===== src/rtl/fetch_hold_ctrl.sv =====
// Front-end hold/redirect control: owns the fetch PC and the IF/ID register, reacts to the
// active-low load-use Stall and branch Flush, and keeps stall/flush counters plus a stuck-stall flag.
//
//   state  | meaning
//   RUN    | front end advancing or being redirected
//   HOLD   | Stall has held the front end for hold_len consecutive cycles
module fetch_hold_ctrl #(
    parameter int              XLEN     = 32,
    parameter logic [XLEN-1:0] RESET_PC = '0,
    parameter int              CNT_W    = 16,
    parameter int              MAX_HOLD = 4
) (
    input  logic             clk,
    input  logic             rst,
    input  logic             Stall,
    input  logic             Flush,
    input  logic [XLEN-1:0]  Br_Target,
    input  logic [31:0]      Instr_F,
    output logic [XLEN-1:0]  PC_F,
    output logic [XLEN-1:0]  PC_D,
    output logic [31:0]      Instr_D,
    output logic             Valid_D,
    output logic             Bubble_E,
    output logic [CNT_W-1:0] Stall_Cnt,
    output logic [CNT_W-1:0] Flush_Cnt,
    output logic             Stall_Err
);

    localparam logic [31:0] NOP    = 32'h0000_0013;
    localparam logic [0:0]  S_RUN  = 1'b0;
    localparam logic [0:0]  S_HOLD = 1'b1;

    logic [XLEN-1:0]  pc_f_q, pc_f_d;
    logic [XLEN-1:0]  pc_d_q, pc_d_d;
    logic [31:0]      instr_d_q, instr_d_d;
    logic             valid_d_q, valid_d_d;
    logic [CNT_W-1:0] stall_cnt_q, stall_cnt_d;
    logic [CNT_W-1:0] flush_cnt_q, flush_cnt_d;
    logic             err_q, err_d;
    logic [0:0]       state_q, state_d;
    logic [7:0]       hold_len_q, hold_len_d;
    logic             hold;

    // Flush wins over a simultaneous hold, so a flushed cycle never counts as a stall.
    assign hold = ~Stall & ~Flush;

    always_comb begin
        pc_f_d      = pc_f_q;
        pc_d_d      = pc_d_q;
        instr_d_d   = instr_d_q;
        valid_d_d   = valid_d_q;
        stall_cnt_d = stall_cnt_q;
        flush_cnt_d = flush_cnt_q;
        err_d       = err_q;
        state_d     = state_q;
        hold_len_d  = hold_len_q;

        if (Flush) begin
            pc_f_d    = Br_Target;
            instr_d_d = NOP;
            valid_d_d = 1'b0;
            if (flush_cnt_q != '1) flush_cnt_d = flush_cnt_q + 1'b1;
        end else if (hold) begin
            if (stall_cnt_q != '1) stall_cnt_d = stall_cnt_q + 1'b1;
        end else begin
            pc_f_d    = pc_f_q + XLEN'(4);
            pc_d_d    = pc_f_q;
            instr_d_d = Instr_F;
            valid_d_d = 1'b1;
        end

        case (state_q)
            S_RUN: begin
                if (hold) begin
                    state_d    = S_HOLD;
                    hold_len_d = 8'd1;
                end
            end
            default: begin
                if (hold) begin
                    if (hold_len_q != 8'hFF) hold_len_d = hold_len_q + 8'd1;
                    if (hold_len_q == 8'(MAX_HOLD)) err_d = 1'b1;
                end else begin
                    state_d    = S_RUN;
                    hold_len_d = 8'd0;
                end
            end
        endcase
    end

    always_ff @(posedge clk or negedge rst) begin
        if (!rst) begin
            pc_f_q      <= RESET_PC;
            pc_d_q      <= '0;
            instr_d_q   <= NOP;
            valid_d_q   <= 1'b0;
            stall_cnt_q <= '0;
            flush_cnt_q <= '0;
            err_q       <= 1'b0;
            state_q     <= S_RUN;
            hold_len_q  <= 8'd0;
        end else begin
            pc_f_q      <= pc_f_d;
            pc_d_q      <= pc_d_d;
            instr_d_q   <= instr_d_d;
            valid_d_q   <= valid_d_d;
            stall_cnt_q <= stall_cnt_d;
            flush_cnt_q <= flush_cnt_d;
            err_q       <= err_d;
            state_q     <= state_d;
            hold_len_q  <= hold_len_d;
        end
    end

    // Unknown Stall/Flush out of reset is a protocol violation by the stall unit.
    always @(posedge clk) begin
        if (rst) assert (!$isunknown({Stall, Flush}));
    end

    assign PC_F      = pc_f_q;
    assign PC_D      = pc_d_q;
    assign Instr_D   = instr_d_q;
    assign Valid_D   = valid_d_q;
    assign Bubble_E  = ~Stall | Flush;
    assign Stall_Cnt = stall_cnt_q;
    assign Flush_Cnt = flush_cnt_q;
    assign Stall_Err = err_q;

endmodule

===== config.mk =====
export PLATFORM = ihp-sg13g2
export DESIGN_NAME = fetch_hold_ctrl
export DESIGN_NICKNAME = d
export VERILOG_FILES = /design/src/rtl/fetch_hold_ctrl.sv
export SDC_FILE = /design/constraint.sdc
export NUM_CORES = 1
export LEC_CHECK = 0
export BUFFER_PORTS_ARGS = -buffer_cell sg13g2_buf_2
export CAP_MARGIN = 0
export CORE_ASPECT_RATIO = 0.75
export CORE_MARGIN = 17
export CORE_UTILIZATION = 50
export CTS_CLUSTER_SIZE = 5
export DETAILED_ROUTE_END_ITERATION = 6
export GPL_TIMING_DRIVEN = 0
export PLACE_DENSITY_LB_ADDON = 0.2
export SYNTH_ARGS = -nofsm -noshare
export SYNTH_HDL_FRONTEND = slang
export SYNTH_SLANG_ARGS = --single-unit

===== constraint.sdc =====
create_clock -name clk -period 2.6 [get_ports clk]
set_input_delay 0.26 -clock clk [delete_from_list [all_inputs] [get_ports clk]]
set_output_delay 0.26 -clock clk [all_outputs]
set_load 0.02 [all_outputs]

---- Word level (Yosys, flattened, before mapping) ----
Cells that the tools add are included.
operators by class
  bitwise operators ....................... 5
  add/subtract/negate cells ............... 4
  reduce and logical (&&, ||, !) cells .... 6
  mux-type cells .......................... 11
  eq/ne operators ......................... 6
operators with widths
  kind                                                    number
  two-way mux 32 bit                                      4
  adder 16 x 1 -> 16 bit (second input constant)          2
  adder 32 x 3 -> 32 bit (second input constant)          1
  two-way mux 8 bit                                       4
  inequality test 16 bit (second input constant)          2
  adder 8 x 1 -> 8 bit (second input constant)            1
  equality test 8 x 3 -> 1 bit (second input constant)    1
  inequality test 8 bit (second input constant)           1
  AND reduction 2 bit                                     3
  AND reduction 3 bit                                     2
  two-way mux 1 bit                                       3
  inequality test 3 x 2 -> 1 bit (second input constant)  1
  NOT 1 bit                                               3
  inequality test 2 bit (second input constant)           1
  nonzero test 2 bit                                      1
  bitwise AND 1 bit                                       1
  bitwise OR 1 bit                                        1
storage, ports and cells
  input port bits ......................... 68
  register bits ........................... 139
  word-level logic and storage cells ...... 41
  output and inout port bits .............. 131

---- Depth between registers and ports, before layout ----
  depth after elaboration ................. 4
  mapped depth ............................ 7

---- Worst setup path before layout ----
OpenSTA, ideal clock, no wires.
  kind .................................... flip-flop to flip-flop
  start ................................... register pc_f_q[8] (netlist: PC_F[8])
  end ..................................... register pc_f_q[14] (netlist: PC_F[14])
  setup slack ............................. 1.388 ns
  cell stages (with the launch flop) ...... 7
  arrival ................................. 1.091 ns
  path through ............................ dfrbpq_1 nand4_1 or4_1 buf_4 buf_16 xnor2_1 mux2_1
between the ends
  longest elaborated chain between the ends .. 3
RTL lines
  item                    line  text
  from (decl)             33    logic [XLEN-1:0] pc_f_q, pc_f_d;
  from (signal assigned)  103   pc_f_q <= pc_f_d;
  adder 32 x 3 -> 32 bit  66    pc_f_d = pc_f_q + XLEN'(4);
  two-way mux 32 bit      63    end else if (hold) begin
  two-way mux 32 bit      58    if (Flush) begin
No other way between the ends. The select of a mux whose other input is x is not followed.
A chain may end at the register's enable or synchronous reset.

---- Worst setup path in the final report ----
  start ................................... input Stall
  end ..................................... output Bubble_E
between the ends
  longest elaborated chain between the ends .. 2
RTL lines
  item              line  text
  from (decl)       15    input logic Stall,
  NOT 1 bit         124   assign Bubble_E = ~Stall | Flush;
  bitwise OR 1 bit  124
  to (decl)         23    output logic Bubble_E,
No other way between the ends.

==> flow_summary.ini <==
[status]
status = finished, violations left
violations = fanout limit

[sta]
tightest_slew_ns = 0.365
grt_setup_unrepaired = no
fin_worst_skew_ns = 0.00915
drv_fanout = 1
fin_ws_ns = 1.08
relSlewSlack = 0.855
fmax_mhz = 658
period_minus_slack_ns = 1.52
fin_crit_sh = 0.584
slew_viol_final = 0
finalSetupViolCount = 0
setup_tns_ns = 0
hold_violations = 0

[clocking]
clock_path_buffers = 3
htree_levels = 5
clock_latency_ns = 0.36
cts_tree = built
postCtsResizedCells = 0
cts_root_buffer = buf_8
cts_hold_buf = 0
cts_setup_buffers = 0
cts_made_buffers = 49
clkSinkCount = 139
clk_pin_slew_worst_paths_ns = 0.02

[worst_setup_path]
critPathLaunchType = input port
cpLargestDelayFamily = buffers and inverters
cp_max_fo = 8
critPathRequiredTime_ns = 2.34
crit_slowest_cell = buf_1
cp.arrival_ns = 1.26
reg2regPathDepth = 8
path_cells = buf_4 > buf_1 > nand2b_1 > buf_1 > buf_1 > buf_1 > buf_2
criticalPathCategory = in -> out
crit_buf_inv = 6
setup.worst_path.end_class = primary output
worst_path_most_repeated_cell = buf_1
rr_endpoint = PC_F[15]
r2r_slack_ns = 1.11
cp_slowest_stage_delay_ns = 0.29
r2r-start = PC_F[12]

[route]
via_per_inst = 6.02
routed_wirelength_mm = 28.9
drt-pass1-iter-count = 4
drc = 0
postRouteAntennaNets = 0
vias = 5940
wl_per_cell_um = 29.3
initialDrtViolationCount = 333

[global_routing]
grt_use_total = 0.106
grt_max_degree = 17
grt_util_metal4 = 0.00377
grt-ovfl-total = 0
use_metal3 = 0.164
grt_pass1_vias = 6272
globalRoute.busiestLayer = Metal2
antenna_found_initial = 0
metal2_usage = 0.269
grt_pass1_wl_mm = 44.7

[cells_and_area]
final_util = 0.670
area_growth_syn_to_layout_pct = 30.6
drive_above_1_share = 0.272
nNetsFinal = 1045
fillerInstances = 1153
diodes = 0
stdcell_area_mm2 = 0.0159

[die]
io_pins = 199
dieArea_mm2 = 0.0363
num_rows = 35
die_height_um = 169
tap-cell-count = 0
initial_core_util = 0.513
die_w_um = 214
core_area_mm2 = 0.0238

[worst_hold_path]
min_from = Br_Target[8]
hold_depth = 3
hold_end = PC_F[8]
hold_class = in -> reg

[yosys]
synth-seq-area-share = 0.559
synth_warnings = 1
yosys.area.top_type = dfrbpq_1
synth.area.top_cells = dfrbpq_1 56%, mux2_1 5.8%, nand2_1 5.0%
ys.flop_type = dfrbpq_1
syn_area_mm2 = 0.0122
synth.distinct_cells = 31
syn-instance-count = 677
synth_seq_cells = 139
syn_avg_cell_area_um2 = 18.0
synth_top_cell_area_share = 0.559
yosysMostFrequentCell = dfrbpq_1
syn_nets = 745
yosys-top-cells-count = 139 x dfrbpq_1, 84 x nand2_1, 48 x nand3_1, 44 x a21oi_1, 44 x o21ai_1

[power]
p_per_area_mw_per_mm2 = 426
p_leak_nw = 606
peakVddDrop_v = 0.0128

[placement]
dpl.hpwl_mm = 22.5
io_buffers = 196
pre_cts_ws_ns = 0.852
placed_area_mm2 = 0.0144
place.gp.congestion = 0.550

[job]
cap_violations = 0
[sequential cells by signal (all words and copies together), names as in the netlist]
signal	flops
Instr_D	32
hold_len_q	8
Flush_Cnt	16
state_q	1
PC_F	32
Stall_Err	1
Valid_D	1
PC_D	32
Stall_Cnt	16
[worst min-delay path, cell delays in order]
cell	delay, ns
buf_2	0.06
nand2_1	0.04
o21ai_1	0.04
[kinds of logic after synthesis]
family | share of synthesized area
flops | 0.559
simple gates | 0.232
mux | 0.0581
xor+xnor | 0.0262
compound gates | 0.0808
buf+inv | 0.0438
[metal layers]
layer | share of wire | routed length [um]
Metal2 | 0.54 | 15700
Metal3 | 0.43 | 12400
Metal4 | 0.026 | 752
Metal5 | 0 | 0
[worst max-delay path by stage]
stage	startpoint	endpoint	depth (start not counted)
2_1_floorplan	PC_F[8]	PC_F[14]	6
3_3_place_gp	rst	hold_len_q[4]	1
3_5_place_dp	Stall	PC_D[9]	8
5_1_grt	PC_F[6]	PC_F[15]	7
4_1_cts	Stall	Bubble_E	7
6_report	Stall	Bubble_E	7
[cell usage in the layout (no fill, tap or decap), types with 3 or more instances in the layout]
master	n
nor2_1	23
nor4_2	3
buf_8	33
and3_1	4
nor3_1	14
dfrbpq_1	139
a21oi_1	44
or2_1	5
xor2_1	13
xnor2_1	9
buf_2	210
nand3_1	48
a22oi_1	9
or4_1	15
nor4_1	8
nand2_1	84
and2_1	9
o21ai_1	44
buf_1	86
nand2b_1	41
inv_1	28
mux2_1	39
nand4_1	18
and4_1	7
buf_16	17
nor2b_1	20
a21o_1	7
[cell type report]
type,count,area (um2),area share
Clock buffer,49,1500,0.0945
Sequential cell,139,6810,0.428
Inverter,17,92.5,0.00581
Timing Repair Buffer,249,2160,0.136
Clock inverter,11,59.9,0.00376
Multi-Input combinational cell,471,4840,0.304
Buffer,50,441,0.0277
[metrics by stage]
stage,cells,total power (W),hold WS [ns]
2_1_floorplan,677,0.00379,0.293
3_3_place_gp,873,0.00416,0.276
3_5_place_dp,926,0.00420,0.286
4_1_cts,986,0.00681,0.0480
5_1_grt,986,0.00701,0.0365
6_report,986,0.00678,0.0647
[power breakdown]
group,switching (W),internal (W)
sequential,0.000159,0.00322
clock,0.000773,0.00183
combinational,0.000452,0.000343
total,0.00138,0.00540
Note: power is estimated with default switching activity, not from simulation.
